This design was run with a modified .lib file in place of the original IHP SG13G2 PDK's. Gate delays, capacitances and power were changed (see the excerpt below), so these are not the results of the original IHP SG13G2. The PDK's .lef, .gds and wire RC files are unchanged.

`config.mk`:
```
export PLATFORM = ihp-sg13g2
export DESIGN_NAME = st_ram_writer
export DESIGN_NICKNAME = d
export VERILOG_FILES = /design/src/rtl/st_ram_writer.sv
export SDC_FILE = /design/constraint.sdc
export NUM_CORES = 1
export LEC_CHECK = 0
export BUFFER_PORTS_ARGS = -buffer_cell sg13g2_buf_2
export CORE_MARGIN = 25
export CORE_UTILIZATION = 30
export CTS_CLUSTER_DIAMETER = 100
export DETAILED_ROUTE_END_ITERATION = 16
export GPL_TIMING_DRIVEN = 0
export LIB_FILES = /design/modified/sg13g2_stdcell_typ_1p20V_25C.lib
export SKIP_CTS_REPAIR_TIMING = 1
export SLEW_MARGIN = 30
export SYNTH_ARGS = -nofsm -noshare
export SYNTH_HDL_FRONTEND = slang
export SYNTH_SLANG_ARGS = --single-unit
```
`constraint.sdc`:
```
create_clock -name clk -period 2.1 [get_ports clk]
set_input_delay 0 -clock clk [delete_from_list [all_inputs] [get_ports clk]]
set_output_delay 0 -clock clk [all_outputs]
set_load 0.02 [all_outputs]
```
`src/rtl/st_ram_writer.sv`:
```
// Avalon-ST to single-port RAM writer: stores one packet starting at BASE, up to LIMIT words,
// with a 4-register CSR slave, DONE status and level IRQ.
`timescale 1ns/1ps
module st_ram_writer #(
  parameter int unsigned ADDR_W = 14,
  parameter int unsigned DEPTH  = 10000,
  parameter int unsigned CNT_W  = 16
) (
  input  logic              clk,
  input  logic              reset,
  input  logic [1:0]        csr_address,
  input  logic              csr_chipselect,
  input  logic              csr_write,
  input  logic              csr_read,
  input  logic [31:0]       csr_writedata,
  output logic [31:0]       csr_readdata,
  input  logic [31:0]       in_data,
  input  logic              in_valid,
  output logic              in_ready,
  input  logic              in_sop,
  input  logic              in_eop,
  input  logic [1:0]        in_empty,
  output logic [ADDR_W-1:0] ram_address,
  output logic              ram_chipselect,
  output logic              ram_write,
  output logic [31:0]       ram_writedata,
  output logic [3:0]        ram_byteenable,
  output logic              ram_clken,
  output logic              irq
);

  typedef enum logic [2:0] {IDLE, WAIT_SOP, RUN, DRAIN, DONE_S} state_t;
  state_t state;

  logic              irq_en, done, overrun, sop_err;
  logic [ADDR_W-1:0] base, ptr, ptr_next;
  logic [CNT_W-1:0]  limit, lim_q, count, count_inc;
  logic              csr_wr, go, abort, busy, accept, wr_beat;
  logic [3:0]        eop_be;
  logic              unused;

  assign csr_wr    = csr_chipselect & csr_write;
  assign abort     = csr_wr && (csr_address == 2'd0) && csr_writedata[1];
  assign go        = csr_wr && (csr_address == 2'd0) && csr_writedata[0] && !csr_writedata[1];
  assign busy      = (state != IDLE);
  assign in_ready  = (state inside {WAIT_SOP, RUN, DRAIN});
  assign accept    = in_valid & in_ready;
  // A beat accepted in the same cycle as ABORT is dropped.
  assign wr_beat   = accept && !abort && (((state == WAIT_SOP) && in_sop) || (state == RUN));
  assign eop_be    = 4'b1111 >> in_empty;
  assign ptr_next  = (ptr == ADDR_W'(DEPTH - 1)) ? '0 : ptr + 1'b1;
  assign count_inc = count + 1'b1;
  assign irq       = done & irq_en;
  assign ram_clken = 1'b1;
  assign unused    = ^csr_writedata;

  always_ff @(posedge clk or posedge reset) begin
    if (reset) begin
      state          <= IDLE;
      ram_chipselect <= 1'b0;
      ram_write      <= 1'b0;
      ram_address    <= '0;
      ram_writedata  <= '0;
      ram_byteenable <= '0;
      ptr            <= '0;
      base           <= '0;
      limit          <= '0;
      lim_q          <= '0;
      count          <= '0;
      irq_en         <= 1'b0;
      done           <= 1'b0;
      overrun        <= 1'b0;
      sop_err        <= 1'b0;
    end else begin
      ram_chipselect <= wr_beat;
      ram_write      <= wr_beat;
      if (wr_beat) begin
        ram_address    <= ptr;
        ram_writedata  <= in_data;
        ram_byteenable <= in_eop ? eop_be : 4'b1111;
        ptr            <= ptr_next;
      end

      if (csr_wr) begin
        case (csr_address)
          2'd0: irq_en <= csr_writedata[2];
          2'd1: base   <= csr_writedata[ADDR_W-1:0];
          2'd2: limit  <= csr_writedata[CNT_W-1:0];
          default: begin
            if (csr_writedata[1]) done    <= 1'b0;
            if (csr_writedata[2]) overrun <= 1'b0;
            if (csr_writedata[3]) sop_err <= 1'b0;
          end
        endcase
      end

      // Hardware updates follow the CSR writes so a DONE set beats a same-cycle W1C.
      if (abort && busy) begin
        state <= IDLE;
      end else begin
        case (state)
          IDLE: if (go) begin
            ptr     <= (32'(base) >= DEPTH) ? '0 : base;
            lim_q   <= limit;
            count   <= '0;
            done    <= 1'b0;
            overrun <= 1'b0;
            sop_err <= 1'b0;
            state   <= (limit == '0) ? DONE_S : WAIT_SOP;
          end
          WAIT_SOP: if (accept && in_sop) begin
            count <= CNT_W'(1);
            if (in_eop) begin
              state <= DONE_S;
            end else if (lim_q == CNT_W'(1)) begin
              state   <= DRAIN;
              overrun <= 1'b1;
            end else begin
              state <= RUN;
            end
          end
          RUN: if (accept) begin
            count <= count_inc;
            if (in_sop) sop_err <= 1'b1;
            if (in_eop) begin
              state <= DONE_S;
            end else if (count_inc == lim_q) begin
              state   <= DRAIN;
              overrun <= 1'b1;
            end
          end
          DRAIN: if (accept && in_eop) state <= DONE_S;
          DONE_S: begin
            done  <= 1'b1;
            state <= IDLE;
          end
          default: state <= IDLE;
        endcase
      end
    end
  end

  always_comb begin
    csr_readdata = '0;
    if (csr_chipselect && csr_read) begin
      case (csr_address)
        2'd0: csr_readdata[2] = irq_en;
        2'd1: csr_readdata[ADDR_W-1:0] = base;
        2'd2: csr_readdata[CNT_W-1:0] = limit;
        default: begin
          csr_readdata[0]           = busy;
          csr_readdata[1]           = done;
          csr_readdata[2]           = overrun;
          csr_readdata[3]           = sop_err;
          csr_readdata[16 +: CNT_W] = count;
        end
      endcase
    end
  end

endmodule

```
`ihp-sg13g2_excerpts/config.mk`:
```
# From ihp-sg13g2/config.mk (excerpt)
# A value set with ?= is a default, which the design's own settings replace.
export DONT_USE_CELLS += \
sg13g2_lgcp_1 \
sg13g2_sighold \
sg13g2_slgcp_1 \
sg13g2_dfrbp_2
export IO_PLACER_V ?= Metal2
export IO_PLACER_H ?= Metal3
export MIN_ROUTING_LAYER    ?= Metal2
export MAX_ROUTING_LAYER    ?= Metal5
```
`ihp-sg13g2_excerpts/tech.lef`:
```
# From ihp-sg13g2/lef/sg13g2_tech.lef (excerpt)
LAYER Metal1
  TYPE ROUTING ;
  DIRECTION HORIZONTAL ;
  PITCH 0.42 ;
  WIDTH 0.16 ;
END Metal1
LAYER Metal2
  TYPE ROUTING ;
  DIRECTION VERTICAL ;
  PITCH 0.48 ;
  WIDTH 0.20 ;
END Metal2
LAYER Metal3
  TYPE ROUTING ;
  DIRECTION HORIZONTAL ;
  PITCH 0.42 ;
  WIDTH 0.20 ;
END Metal3
LAYER Metal4
  TYPE ROUTING ;
  DIRECTION VERTICAL ;
  PITCH 0.48 ;
  WIDTH 0.20 ;
END Metal4
LAYER Metal5
  TYPE ROUTING ;
  DIRECTION HORIZONTAL ;
  PITCH 0.42 ;
  WIDTH 0.20 ;
END Metal5
# From ihp-sg13g2/lef/sg13g2_stdcell.lef (excerpt)
SITE CoreSite
  CLASS CORE ;
  SIZE 0.48 BY 3.78 ;
END CoreSite
```
`ihp-sg13g2_excerpts/setRC.tcl`:
```
# From ihp-sg13g2/setRC.tcl (excerpt)
# Resistance in kohm and capacitance in pF, per um of wire. Final timing uses extracted values instead.
set_layer_rc -layer Metal2 -resistance 2.53519E-03 -capacitance 1.69121E-04
set_layer_rc -layer Metal3 -resistance 1.54329E-03 -capacitance 1.82832E-04
set_layer_rc -layer Metal4 -resistance 6.31424E-04 -capacitance 1.66454E-04
set_layer_rc -layer Metal5 -resistance 6.84051E-04 -capacitance 8.57431E-05
set_wire_rc -signal -resistance 2.07259E-03 -capacitance 1.73072E-04
set_wire_rc -clock -resistance 2.48603E-03 -capacitance 1.44812E-04
```
`ihp-sg13g2_excerpts/modified/cells.lib`:
```
/* modified .lib (not the original values) */
/* Excerpt of the modified library that the flow read. It holds, for a selection of cell families,
   the type with the most instances after synthesis. It also covers part of the worst setup path
   after synthesis. Delay tables are given for some arcs of that path, cut to the rows and columns
   near its slews and loads. Where several tables fit an arc's edges, the slowest sets its delay;
   tables that set no delay on this path are left out. Further tables are examples, with their first
   few index points only. Everything else is left out. */
/* /design/modified/sg13g2_stdcell_typ_1p20V_25C.lib (modified) */
library (sg13g2_stdcell_typ_1p20V_25C) {
  delay_model : table_lookup;
  capacitive_load_unit (1,pf);
  leakage_power_unit : "1pW";
  time_unit : "1ns";
  voltage_unit : "1V";
  nom_voltage : 1.2;
  power_lut_template (POWER_7x7ds1) {
    variable_1 : input_transition_time;
    variable_2 : total_output_net_capacitance;
  }
  lu_table_template (TIMING_DELAY_7x7ds1) {
    variable_1 : input_net_transition;
    variable_2 : total_output_net_capacitance;
  }
  power_lut_template (passive_POWER_7x1ds1) {
    variable_1 : input_transition_time;
  }
  cell (sg13g2_a21oi_1) {
    area : 9.072;
    cell_leakage_power : 98.4502;
    pin (Y) {
      direction : "output";
      function : "!((A1*A2)+B1)";
    }
    pin (A1) {
      direction : "input";
      capacitance : 0.00256183;
    }
    pin (A2) {
      direction : "input";
      capacitance : 0.00259207;
    }
    pin (B1) {
      direction : "input";
      capacitance : 0.00244655;
    }
  }
  cell (sg13g2_a221oi_1) {
    area : 14.5152;
    pin (Y) {
      direction : "output";
      function : "!((A1*A2)+(B1*B2)+C1)";
      timing () {
        related_pin : "A2";
        timing_sense : negative_unate;
        timing_type : combinational;
        when : "(A1 * B1 * !B2 * !C1)";
        cell_rise (TIMING_DELAY_7x7ds1) {
          index_1 ("0.0186, 0.0966");
          index_2 ("0.001, 0.0234");
          values ( \
            "0.124552, 0.334193", \
            "0.156332, 0.367293" \
          );
        }
      }
    }
    pin (A1) {
      direction : "input";
      capacitance : 0.00252157;
    }
    pin (A2) {
      direction : "input";
      capacitance : 0.0025521;
    }
    pin (B1) {
      direction : "input";
      capacitance : 0.00248585;
    }
    pin (B2) {
      direction : "input";
      capacitance : 0.0025675;
    }
    pin (C1) {
      direction : "input";
      capacitance : 0.00242752;
    }
  }
  cell (sg13g2_and2_1) {
    area : 9.072;
    cell_leakage_power : 96.327;
    pin (X) {
      direction : "output";
      function : "(A*B)";
    }
    pin (A) {
      direction : "input";
      capacitance : 0.0020849;
    }
    pin (B) {
      direction : "input";
      capacitance : 0.00207962;
    }
  }
  cell (sg13g2_and4_1) {
    area : 14.5152;
    pin (X) {
      direction : "output";
      function : "(A*B*C*D)";
      timing () {
        related_pin : "B";
        timing_sense : positive_unate;
        timing_type : combinational;
        cell_rise (TIMING_DELAY_7x7ds1) {
          index_1 ("0.0186, 0.0966, 0.174");
          index_2 ("0.001, 0.0234");
          values ( \
            "0.206684, 0.341491", \
            "0.254415, 0.389683", \
            "0.292507, 0.430142" \
          );
        }
      }
    }
    pin (A) {
      direction : "input";
      capacitance : 0.00194321;
    }
    pin (B) {
      direction : "input";
      capacitance : 0.00204655;
    }
    pin (C) {
      direction : "input";
      capacitance : 0.00204278;
    }
    pin (D) {
      direction : "input";
      capacitance : 0.0020493;
    }
  }
  cell (sg13g2_buf_1) {
    area : 7.2576;
    cell_leakage_power : 82.7377;
    pin (X) {
      direction : "output";
      function : "A";
    }
    pin (A) {
      direction : "input";
      capacitance : 0.00235393;
    }
  }
  cell (sg13g2_buf_8) {
    area : 23.5872;
    pin (X) {
      direction : "output";
      function : "A";
      timing () {
        related_pin : "A";
        timing_sense : positive_unate;
        timing_type : combinational;
        cell_rise (TIMING_DELAY_7x7ds1) {
          index_1 ("0.0186, 0.0966");
          index_2 ("0.001, 0.1872");
          values ( \
            "0.109506, 0.252274", \
            "0.18361, 0.328682" \
          );
        }
      }
    }
    pin (A) {
      direction : "input";
      capacitance : 0.00890841;
    }
  }
  cell (sg13g2_dfrbpq_1) {
    area : 48.9888;
    cell_leakage_power : 393.097;
    pin (Q) {
      direction : "output";
      function : "IQ";
      timing () {
        related_pin : "CLK";
        timing_sense : non_unate;
        timing_type : rising_edge;
        cell_rise (TIMING_DELAY_7x7ds1) {
          index_1 ("0.0186, 0.0966, 0.174");
          index_2 ("0.001, 0.0234");
          values ( \
            "0.165691, 0.234849", \
            "0.205516, 0.275284", \
            "0.232725, 0.302365" \
          );
        }
      }
    }
    pin (CLK) {
      direction : "input";
      capacitance : 0.00218805;
      internal_power () {
        rise_power (passive_POWER_7x1ds1) {
          index_1 ("0.0186, 0.0966, 0.174");
          values ( \
            "0.0110468, 0.0106605, 0.0106869" \
          );
        }
      }
    }
    pin (D) {
      direction : "input";
      capacitance : 0.0011215;
    }
    pin (RESET_B) {
      direction : "input";
      capacitance : 0.00401846;
    }
    ff (IQ,IQN) {
      clear : "RESET_B'";
      clocked_on : "CLK";
      next_state : "D";
    }
  }
  cell (sg13g2_inv_1) {
    area : 5.4432;
    cell_leakage_power : 36.5419;
    pin (Y) {
      direction : "output";
      function : "!(A)";
      timing () {
        related_pin : "A";
        timing_sense : negative_unate;
        timing_type : combinational;
        cell_rise (TIMING_DELAY_7x7ds1) {
          index_1 ("0.0186, 0.0966, 0.174");
          index_2 ("0.001, 0.0234, 0.039");
          values ( \
            "0.0226212, 0.0933866, 0.140951", \
            "0.0438167, 0.140117, 0.189576", \
            "0.0544052, 0.177133, 0.232361" \
          );
        }
      }
    }
    pin (A) {
      direction : "input";
      capacitance : 0.00226529;
    }
  }
  cell (sg13g2_mux2_1) {
    area : 18.144;
    cell_leakage_power : 169.974;
    pin (X) {
      direction : "output";
      function : "(!S*A0)+(S*A1)";
      timing () {
        related_pin : "S";
        timing_sense : negative_unate;
        timing_type : combinational;
        when : "(A0 * !A1)";
        cell_fall (TIMING_DELAY_7x7ds1) {
          index_1 ("0.174, 0.3294");
          index_2 ("0.001, 0.0234");
          values ( \
            "0.374936, 0.502757", \
            "0.434137, 0.56214" \
          );
        }
      }
      internal_power () {
        related_pin : "S";
        rise_power (POWER_7x7ds1) {
          index_1 ("0.0186, 0.0966");
          index_2 ("0.001, 0.0234");
          values ( \
            "0.0104383, 0.010876", \
            "0.0103332, 0.0107487" \
          );
        }
      }
    }
    pin (A0) {
      direction : "input";
      capacitance : 0.00250249;
    }
    pin (A1) {
      direction : "input";
      capacitance : 0.00259615;
    }
    pin (S) {
      direction : "input";
      capacitance : 0.00454528;
    }
  }
  cell (sg13g2_nand2_1) {
    area : 7.2576;
    cell_leakage_power : 69.0588;
    pin (Y) {
      direction : "output";
      function : "!(A*B)";
    }
    pin (A) {
      direction : "input";
      capacitance : 0.00216445;
    }
    pin (B) {
      direction : "input";
      capacitance : 0.00223359;
    }
  }
  cell (sg13g2_nand4_1) {
    area : 10.8864;
    pin (Y) {
      direction : "output";
      function : "!(A*B*C*D)";
      timing () {
        related_pin : "D";
        timing_sense : negative_unate;
        timing_type : combinational;
        cell_fall (TIMING_DELAY_7x7ds1) {
          index_1 ("0.0186, 0.0966");
          index_2 ("0.001, 0.0234");
          values ( \
            "0.0871041, 0.273935", \
            "0.114234, 0.304484" \
          );
        }
      }
    }
    pin (A) {
      direction : "input";
      capacitance : 0.00215327;
    }
    pin (B) {
      direction : "input";
      capacitance : 0.00225775;
    }
    pin (C) {
      direction : "input";
      capacitance : 0.0022718;
    }
    pin (D) {
      direction : "input";
      capacitance : 0.00224951;
    }
  }
  cell (sg13g2_nor2_1) {
    area : 7.2576;
    cell_leakage_power : 48.9249;
    pin (Y) {
      direction : "output";
      function : "!(A+B)";
    }
    pin (A) {
      direction : "input";
      capacitance : 0.00218929;
    }
    pin (B) {
      direction : "input";
      capacitance : 0.00210172;
    }
  }
  cell (sg13g2_nor3_1) {
    area : 9.072;
    pin (Y) {
      direction : "output";
      function : "!(A+B+C)";
      timing () {
        related_pin : "A";
        timing_sense : negative_unate;
        timing_type : combinational;
        cell_rise (TIMING_DELAY_7x7ds1) {
          index_1 ("0.0186, 0.0966, 0.174");
          index_2 ("0.001, 0.0234");
          values ( \
            "0.0813726, 0.292138", \
            "0.10848, 0.321163", \
            "0.124943, 0.344164" \
          );
        }
      }
    }
    pin (A) {
      direction : "input";
      capacitance : 0.00216791;
    }
    pin (B) {
      direction : "input";
      capacitance : 0.00217603;
    }
    pin (C) {
      direction : "input";
      capacitance : 0.00208711;
    }
  }
  cell (sg13g2_o21ai_1) {
    area : 9.072;
    cell_leakage_power : 87.3816;
    pin (Y) {
      direction : "output";
      function : "!((A1+A2)*B1)";
      timing () {
        related_pin : "A1";
        timing_sense : negative_unate;
        timing_type : combinational;
        cell_rise (TIMING_DELAY_7x7ds1) {
          index_1 ("0.0186, 0.0966");
          index_2 ("0.001, 0.0234, 0.039");
          values ( \
            "0.082215, 0.275061, 0.40711", \
            "0.117278, 0.314919, 0.447317" \
          );
        }
      }
      internal_power () {
        related_pin : "B1";
        rise_power (POWER_7x7ds1) {
          index_1 ("0.0186, 0.0966, 0.174");
          index_2 ("0.001, 0.0234, 0.039");
          values ( \
            "0.00193328, 0.00251954, 0.00251084", \
            "0.0017582, 0.0022501, 0.00229459", \
            "0.00192746, 0.00208497, 0.00224063" \
          );
        }
      }
    }
    pin (A1) {
      direction : "input";
      capacitance : 0.00262981;
    }
    pin (A2) {
      direction : "input";
      capacitance : 0.00260567;
    }
    pin (B1) {
      direction : "input";
      capacitance : 0.00250351;
    }
  }
  cell (sg13g2_or2_1) {
    area : 9.072;
    cell_leakage_power : 73.5328;
    pin (X) {
      direction : "output";
      function : "(A+B)";
      timing () {
        related_pin : "A";
        timing_sense : positive_unate;
        timing_type : combinational;
        cell_rise (TIMING_DELAY_7x7ds1) {
          index_1 ("0.0186, 0.0966, 0.174");
          index_2 ("0.001, 0.0234, 0.039");
          values ( \
            "0.105406, 0.228778, 0.309997", \
            "0.174902, 0.299252, 0.380571", \
            "0.219719, 0.345696, 0.426938" \
          );
        }
      }
    }
    pin (A) {
      direction : "input";
      capacitance : 0.00202437;
    }
    pin (B) {
      direction : "input";
      capacitance : 0.00188364;
    }
  }
  cell (sg13g2_tiehi) {
    area : 7.2576;
    cell_leakage_power : 56.3241;
    pin (L_HI) {
      direction : "output";
      function : "1";
    }
  }
  cell (sg13g2_xnor2_1) {
    area : 14.5152;
    cell_leakage_power : 153.866;
    pin (Y) {
      direction : "output";
      function : "!(A^B)";
      timing () {
        related_pin : "A";
        timing_sense : non_unate;
        timing_type : combinational;
        cell_rise (TIMING_DELAY_7x7ds1) {
          index_1 ("0.0186, 0.0966, 0.174");
          index_2 ("0.001, 0.0234, 0.039");
          values ( \
            "0.0625555, 0.214377, 0.317799", \
            "0.0942285, 0.25137, 0.355211", \
            "0.113904, 0.283322, 0.388059" \
          );
        }
      }
    }
    pin (A) {
      direction : "input";
      capacitance : 0.00416012;
    }
    pin (B) {
      direction : "input";
      capacitance : 0.00376535;
    }
  }
}
```
(results with the modified .lib)
# After elaboration in Yosys (flattened, before gate mapping)
# Cells that the tools add are included.
# Widths: inputs -> output; s select.
[op_classes]
addsub = 2
magnitude_cmp = 1
n_eq_ne = 17
shift = 1
mux = 55
bitwise = 4
n_reduce_logical = 27
[op_table]
columns = ["cell", "count"]
rows = [
  ["$mux 14", 6],
  ["$mux 16", 4],
  ["$pmux 16 s3", 1],
  ["$mux 32", 1],
  ["$mux 3", 9],
  ["$mux 1", 24],
  ["$pmux 10 s2", 1],
  ["$add 16x1->16 const B", 1],
  ["$eq 16x1->1 const B", 1],
  ["$eq 16x16->1", 1],
  ["$logic_not 16->1", 1],
  ["$add 14x1->14 const B", 1],
  ["$eq 14x14->1 const B", 1],
  ["$ge 14x14->1 const B", 1],
  ["$pmux 3 s4", 1],
  ["$logic_and 1x1->1", 11],
  ["$reduce_and 5->1", 2],
  ["$pmux 1 s3", 3],
  ["$reduce_bool 3->1", 3],
  ["$eq 3x2->1 const B", 2],
  ["$ne 3x1->1 const B", 2],
  ["$pmux 2 s3", 1],
  ["$reduce_and 2->1", 3],
  ["$mux 4", 1],
  ["other kinds (20)", 25],
]
[totals]
ff_bits = 134
input_bits = 76
out_inout_bits = 87
wordCells = 121

# Depth between registers and ports, before layout
[logic_depth]
word_depth = 10
ltp_mapped = 11
depth_no_buf = 7

# Worst setup path before layout
# Ideal clock, no wire load.
[synth_timing]
kind = "reg-to-reg"
startpoint = "register count[3]"
endpoint = "register state[2]"
setup_time_ns = 0.139
arrival_time_ns = 2.016
required_ns = 1.961
path_slack_ns = -0.055
stages_incl_launch_ff = 10
path_buffers = 2
synth_period_minus_slack_ns = 2.155
cell_sequence = "dfrbpq_1 > buf_8 > nand4_1 > buf_4 > nor3_1 > mux2_1 > a221oi_1 > and4_1 > nor3_1 > o21ai_1"
[synth_between]
elab_chain_len = 4
[synth_lines]
columns = ["element", "line", "source"]
rows = [
  ["start, declared", "37", "logic [CNT_W-1:0] limit, lim_q, count, count_inc;"],
  ["start signal, assigned", "123", "count <= count_inc;"],
  ["$add 16x1->16", "52", "assign count_inc = count + 1'b1;"],
  ["$eq 16x16->1", "127", "end else if (count_inc == lim_q) begin"],
  ["$ne 4x2->1 (no source line)", "-", ""],
  ["$reduce_and 5->1 (no source line)", "-", ""],
  ["end signal, assigned", "109", "state <= (limit == '0) ? DONE_S : WAIT_SOP;"],
  ["end, declared", "33", "state_t state;"],
]
# No other way between the ends.
# A chain may end at the register's enable or synchronous reset.

# Worst setup path in the final report
[layout_timing]
startpoint = "register count[1]"
endpoint = "register state[2]"
# The elaborated chain is that of the path after synthesis.

# The excerpt's cells in the synthesized netlist
[synth_cell_usage]
columns = ["lib_cell", "count", "area_um2"]
rows = [
  ["dfrbpq_1", 134, 6564.5],
  ["mux2_1", 99, 1796.3],
  ["o21ai_1", 63, 571.5],
  ["nor2_1", 45, 326.6],
  ["nand2_1", 38, 275.8],
  ["buf_1", 29, 210.5],
  ["a21oi_1", 25, 226.8],
  ["inv_1", 25, 136.1],
  ["and2_1", 24, 217.7],
  ["nand4_1", 17, 185.1],
  ["nor3_1", 15, 136.1],
  ["xnor2_1", 13, 188.7],
  ["or2_1", 7, 63.5],
  ["buf_8", 4, 94.3],
  ["a221oi_1", 3, 43.5],
  ["and4_1", 3, 43.5],
  ["tiehi", 1, 7.3],
  ["types not in the excerpt (15)", 130, 1427.0],
  ["all cells", 675, 12514.8],
]

# Cell delays on the worst setup path before layout
# Ideal clock, no wire load.
[synth_launch]
kind = "reg-to-reg"
launch_clock_arrival_ns = 0.0000
[synth_path_arcs]
columns = ["lib_cell", "arc", "edge_in_out", "in_slew_ns", "fanout", "load_pF", "cell_delay_ns", "t_out_ns"]
rows = [
  ["dfrbpq_1", "CLK to Q", "rise to rise", 0.0000, 1, 0.0091, 0.1810, 0.1810],
  ["buf_8", "A to X", "rise to rise", 0.0510, 8, 0.0199, 0.1548, 0.3358],
  ["nand4_1", "D to Y", "rise to fall", 0.0489, 2, 0.0059, 0.1387, 0.4745],
  ["buf_4", "A to X", "fall to fall", 0.1098, 10, 0.0260, 0.2387, 0.7132],
  ["nor3_1", "A to Y", "fall to rise", 0.0734, 4, 0.0137, 0.2206, 0.9338],
  ["mux2_1", "S to X", "rise to fall", 0.2219, 1, 0.0025, 0.4018, 1.3356],
  ["a221oi_1", "A2 to Y", "fall to rise", 0.0667, 3, 0.0068, 0.1982, 1.5338],
  ["and4_1", "B to X", "rise to rise", 0.1625, 3, 0.0076, 0.3271, 1.8609],
  ["nor3_1", "B to Y", "rise to fall", 0.0942, 1, 0.0026, 0.0629, 1.9239],
  ["o21ai_1", "A1 to Y", "fall to rise", 0.0377, 1, 0.0011, 0.0918, 2.0156],
]
[synth_capture]
arrival_time_ns = 2.0156
required_ns = 1.9609
path_slack_ns = -0.0548

(results with the modified .lib)
==> impl_metrics.env <==
export IMPL_grt_antenna_before_repair=0
export IMPL_ant_nets=0
export IMPL_power_total_mw=11.75
export IMPL_fin_crit_sh=1.214
export IMPL_netlist_instances=675
export IMPL_drt_iter0_drc=251
export IMPL_drt_wl_total_um=32120
export IMPL_power_leakage_nw=1506
export IMPL_seq_area_frac_synth=0.5245
export IMPL_critPathMaxStageDelay_ps=400
export IMPL_clock_root_buffer="buf_8"
export IMPL_insertion_delay_ps=840
export IMPL_core_um2=40770
export IMPL_drv_slew=0
export IMPL_crit_type="register to register"
export IMPL_rsz0062_at_grt="true"
export IMPL_io_pins=163
export IMPL_crit_top_cell="buf_16"
export IMPL_clock_sinks=134
export IMPL_metal3WireLength_um=13420
export IMPL_cp_start_kind="register"
export IMPL_ys_ff_latch=134
export IMPL_gp_congestion=0.5197
export IMPL_num_rows=53
export IMPL_finClkSkew_ps=13.89
export IMPL_drive_gt1_frac=0.2596
export IMPL_viasPerCell=6.123
export IMPL_n_tap_cell=0
export IMPL_drc=0
export IMPL_chipWidth_um=254.3
export IMPL_synth_distinct_cells=32
export IMPL_grt_first_pass_wirelength_um=45610
export IMPL_hold_class="input pin to register"
export IMPL_area_delta_synth_final_pct=38.49
export IMPL_syn_avg_cell_area_um2=18.54
export IMPL_die_height_um=254.3
export IMPL_max_freq_mhz=392.3
export IMPL_powerDensity_nw_per_um2=677.8
export IMPL_violations="max-fanout violations, negative setup slack"
export IMPL_fill_cells=2411
export IMPL_fin_nets=1066
export IMPL_hpwl_um=24880
export IMPL_post_place_ws_ps=-1584
export IMPL_yosys_most_used_dff="dfrbpq_1"
export IMPL_dp_cells=873
export IMPL_syn_nets=751
export IMPL_cp_max_fo=8
export IMPL_dieArea_um2=64640
export IMPL_num_antenna_cells=0
export IMPL_grt_pass1_vias=6051
export IMPL_crit_chain="buf_16 > nand4_1 > buf_8 > buf_16 > nor3_2 > mux2_1 > a221oi_1 > and4_1 > nor3_1 > o21ai_1"
export IMPL_ir_drop_mv=15.32
export IMPL_cts_made_buffers=49
export IMPL_vias=6086
export IMPL_grt_usage=0.06273
export IMPL_fanout_violations=1
export IMPL_hold_viol=0
export IMPL_min_period_ps=2549
export IMPL_firstDrtPassIters=4
export IMPL_final_setup_viol_count=13
export IMPL_cts_max_level=5
export IMPL_critPathArrivalTime_ps=3240
export IMPL_dr_wl_metal4_um=871
export IMPL_synth_warnings=1
export IMPL_slew_headroom=0.8066
export IMPL_grt_overflow=0
export IMPL_layout_cells_non_filler=994
export IMPL_cts_buffer_depth=3
export IMPL_worst_slew_pin_slew_ps=485.0
export IMPL_grt_start_max_net_pins=17
export IMPL_fin_area_um2=17330
export IMPL_setup_ws_ps=-448.9
export IMPL_cts_tree="built"
export IMPL_start_util=0.3070
export IMPL_wirelength_metal2_um=17770
export IMPL_status="finished with violations"
export IMPL_path_clk_slew_ps=50
export IMPL_syn_area_um2=12520
export IMPL_wl_per_cell_um=32.31
export IMPL_required_ps=2790
export IMPL_crit_slowest_cell="and4_1"
export IMPL_cp_end_kind="register"
export IMPL_numPortBuffers=142
export IMPL_totalNegativeSetupSlack_ps=-2322
export IMPL_post_dp_cell_area_um2=14230
export IMPL_maxCapViolCount=0
[kinds of logic (layout without fill, tap and decap cells)]
logic type,Yosys count,in the layout,synth area share
buf+inv,75,394,0.04973
simple gates,224,224,0.1605
other cells,1,1,0.0005799
flops,134,134,0.5245
mux,100,100,0.1466
xor+xnor,25,25,0.02900
compound gates,116,116,0.08909
[worst paths after layout]
| kind | end | cells after the start | slack [ps] | start |
|---|---|---|---|---|
| hold / removal | irq_en | 5 | 80 | csr_address[0] |
| hold reg to reg | lim_q[0] | 2 | 340 | limit[0] |
| setup reg to reg | state[2] | 10 | -450 | count[1] |
| min in group asynchronous | limit[6] | 4 | 280 | reset |
| setup / recovery | state[2] | 10 | -450 | count[1] |
| max in group asynchronous | ram_byteenable[0] | 6 | 260 | reset |
[metrics by stage]
| step | util | hold slack [ps] |
|---|---|---|
| final | 0.4251 | 75.54 |
| after floorplan | - | 103.2 |
| after detailed placement | 0.3489 | 269.5 |
| after CTS | 0.3869 | -608.5 |
| after global placement | 0.3390 | 245.4 |
| after global routing | 0.4251 | 51.32 |
[cells in the final DEF (no fill, tap or decap), types with 5 or more instances in the layout]
cell	netlist	layout
a22oi_1	24	24
nand2_1	38	38
dlygate4sd3_1	0	56
nor3_1	15	11
a21oi_1	25	22
or2_1	7	7
nand4_1	17	17
nor2b_1	12	12
nand2b_1	22	22
buf_2	12	161
dfrbpq_1	134	132
xnor2_1	13	13
nand3b_1	5	5
nor4_1	14	13
buf_1	29	70
and2_1	24	24
nor2_1	45	43
xor2_1	12	12
buf_8	4	60
inv_1	25	24
mux2_1	99	99
buf_16	0	20
o21ai_1	63	63
nand3_1	15	15
[cells in the mapped netlist (13+ instances only)]
cell / number / share of area
dfrbpq_1: 134 / 0.52
nand4_1: 17 / 0.015
nor4_1: 14 / 0.012
and2_1: 24 / 0.017
nand2_1: 38 / 0.022
nand2b_1: 22 / 0.016
mux2_1: 99 / 0.14
nor3_1: 15 / 0.011
a22oi_1: 24 / 0.021
nor2_1: 45 / 0.026
xnor2_1: 13 / 0.015
inv_1: 25 / 0.011
a21oi_1: 25 / 0.018
buf_1: 29 / 0.017
nand3_1: 15 / 0.011
o21ai_1: 63 / 0.046
[metal layers]
metal	track usage	share of wire
Metal4	0.0003336	0.027
Metal3	0.09853	0.42
Metal5	0	0.0016
Metal2	0.1583	0.55
[state kept, by name, indices dropped and copies added, names as in the netlist]
name	count
base	14
count	16
done	1
irq_en	1
lim_q	16
limit	16
overrun	1
ptr	14
ram_address	14
ram_byteenable	4
ram_write	1
ram_writedata	32
sop_err	1
state	3
[report_power, final]
group | switching [mW] | internal [mW]
combinational | 1.19 | 1.78
clock | 0.887 | 2.93
sequential | 0.398 | 4.56
[area by class of cell]
| cell class | instances | area (um2) | area share |
|---|---|---|---|
| clock buffer | 55 | 1548 | 0.08929 |
| inverter | 25 | 137.9 | 0.007956 |
| timing repair buffer | 271 | 3155 | 0.1820 |
| buffer | 43 | 531.6 | 0.03067 |
| multi-input combinational | 465 | 5385 | 0.3107 |
| tie | 1 | 7.258 | 0.0004187 |
| sequential | 134 | 6568 | 0.3789 |
[worst max-delay path, delay by kind of cell, from the launching register on]
kind,cells,cell delay (ps)
AOI/OAI and AO/OA,2,380
and+or+nand+nor,4,790
buffers and inverters,3,610
muxes,1,390
DFF,1,230
Power figures use the tool's default switching activity.
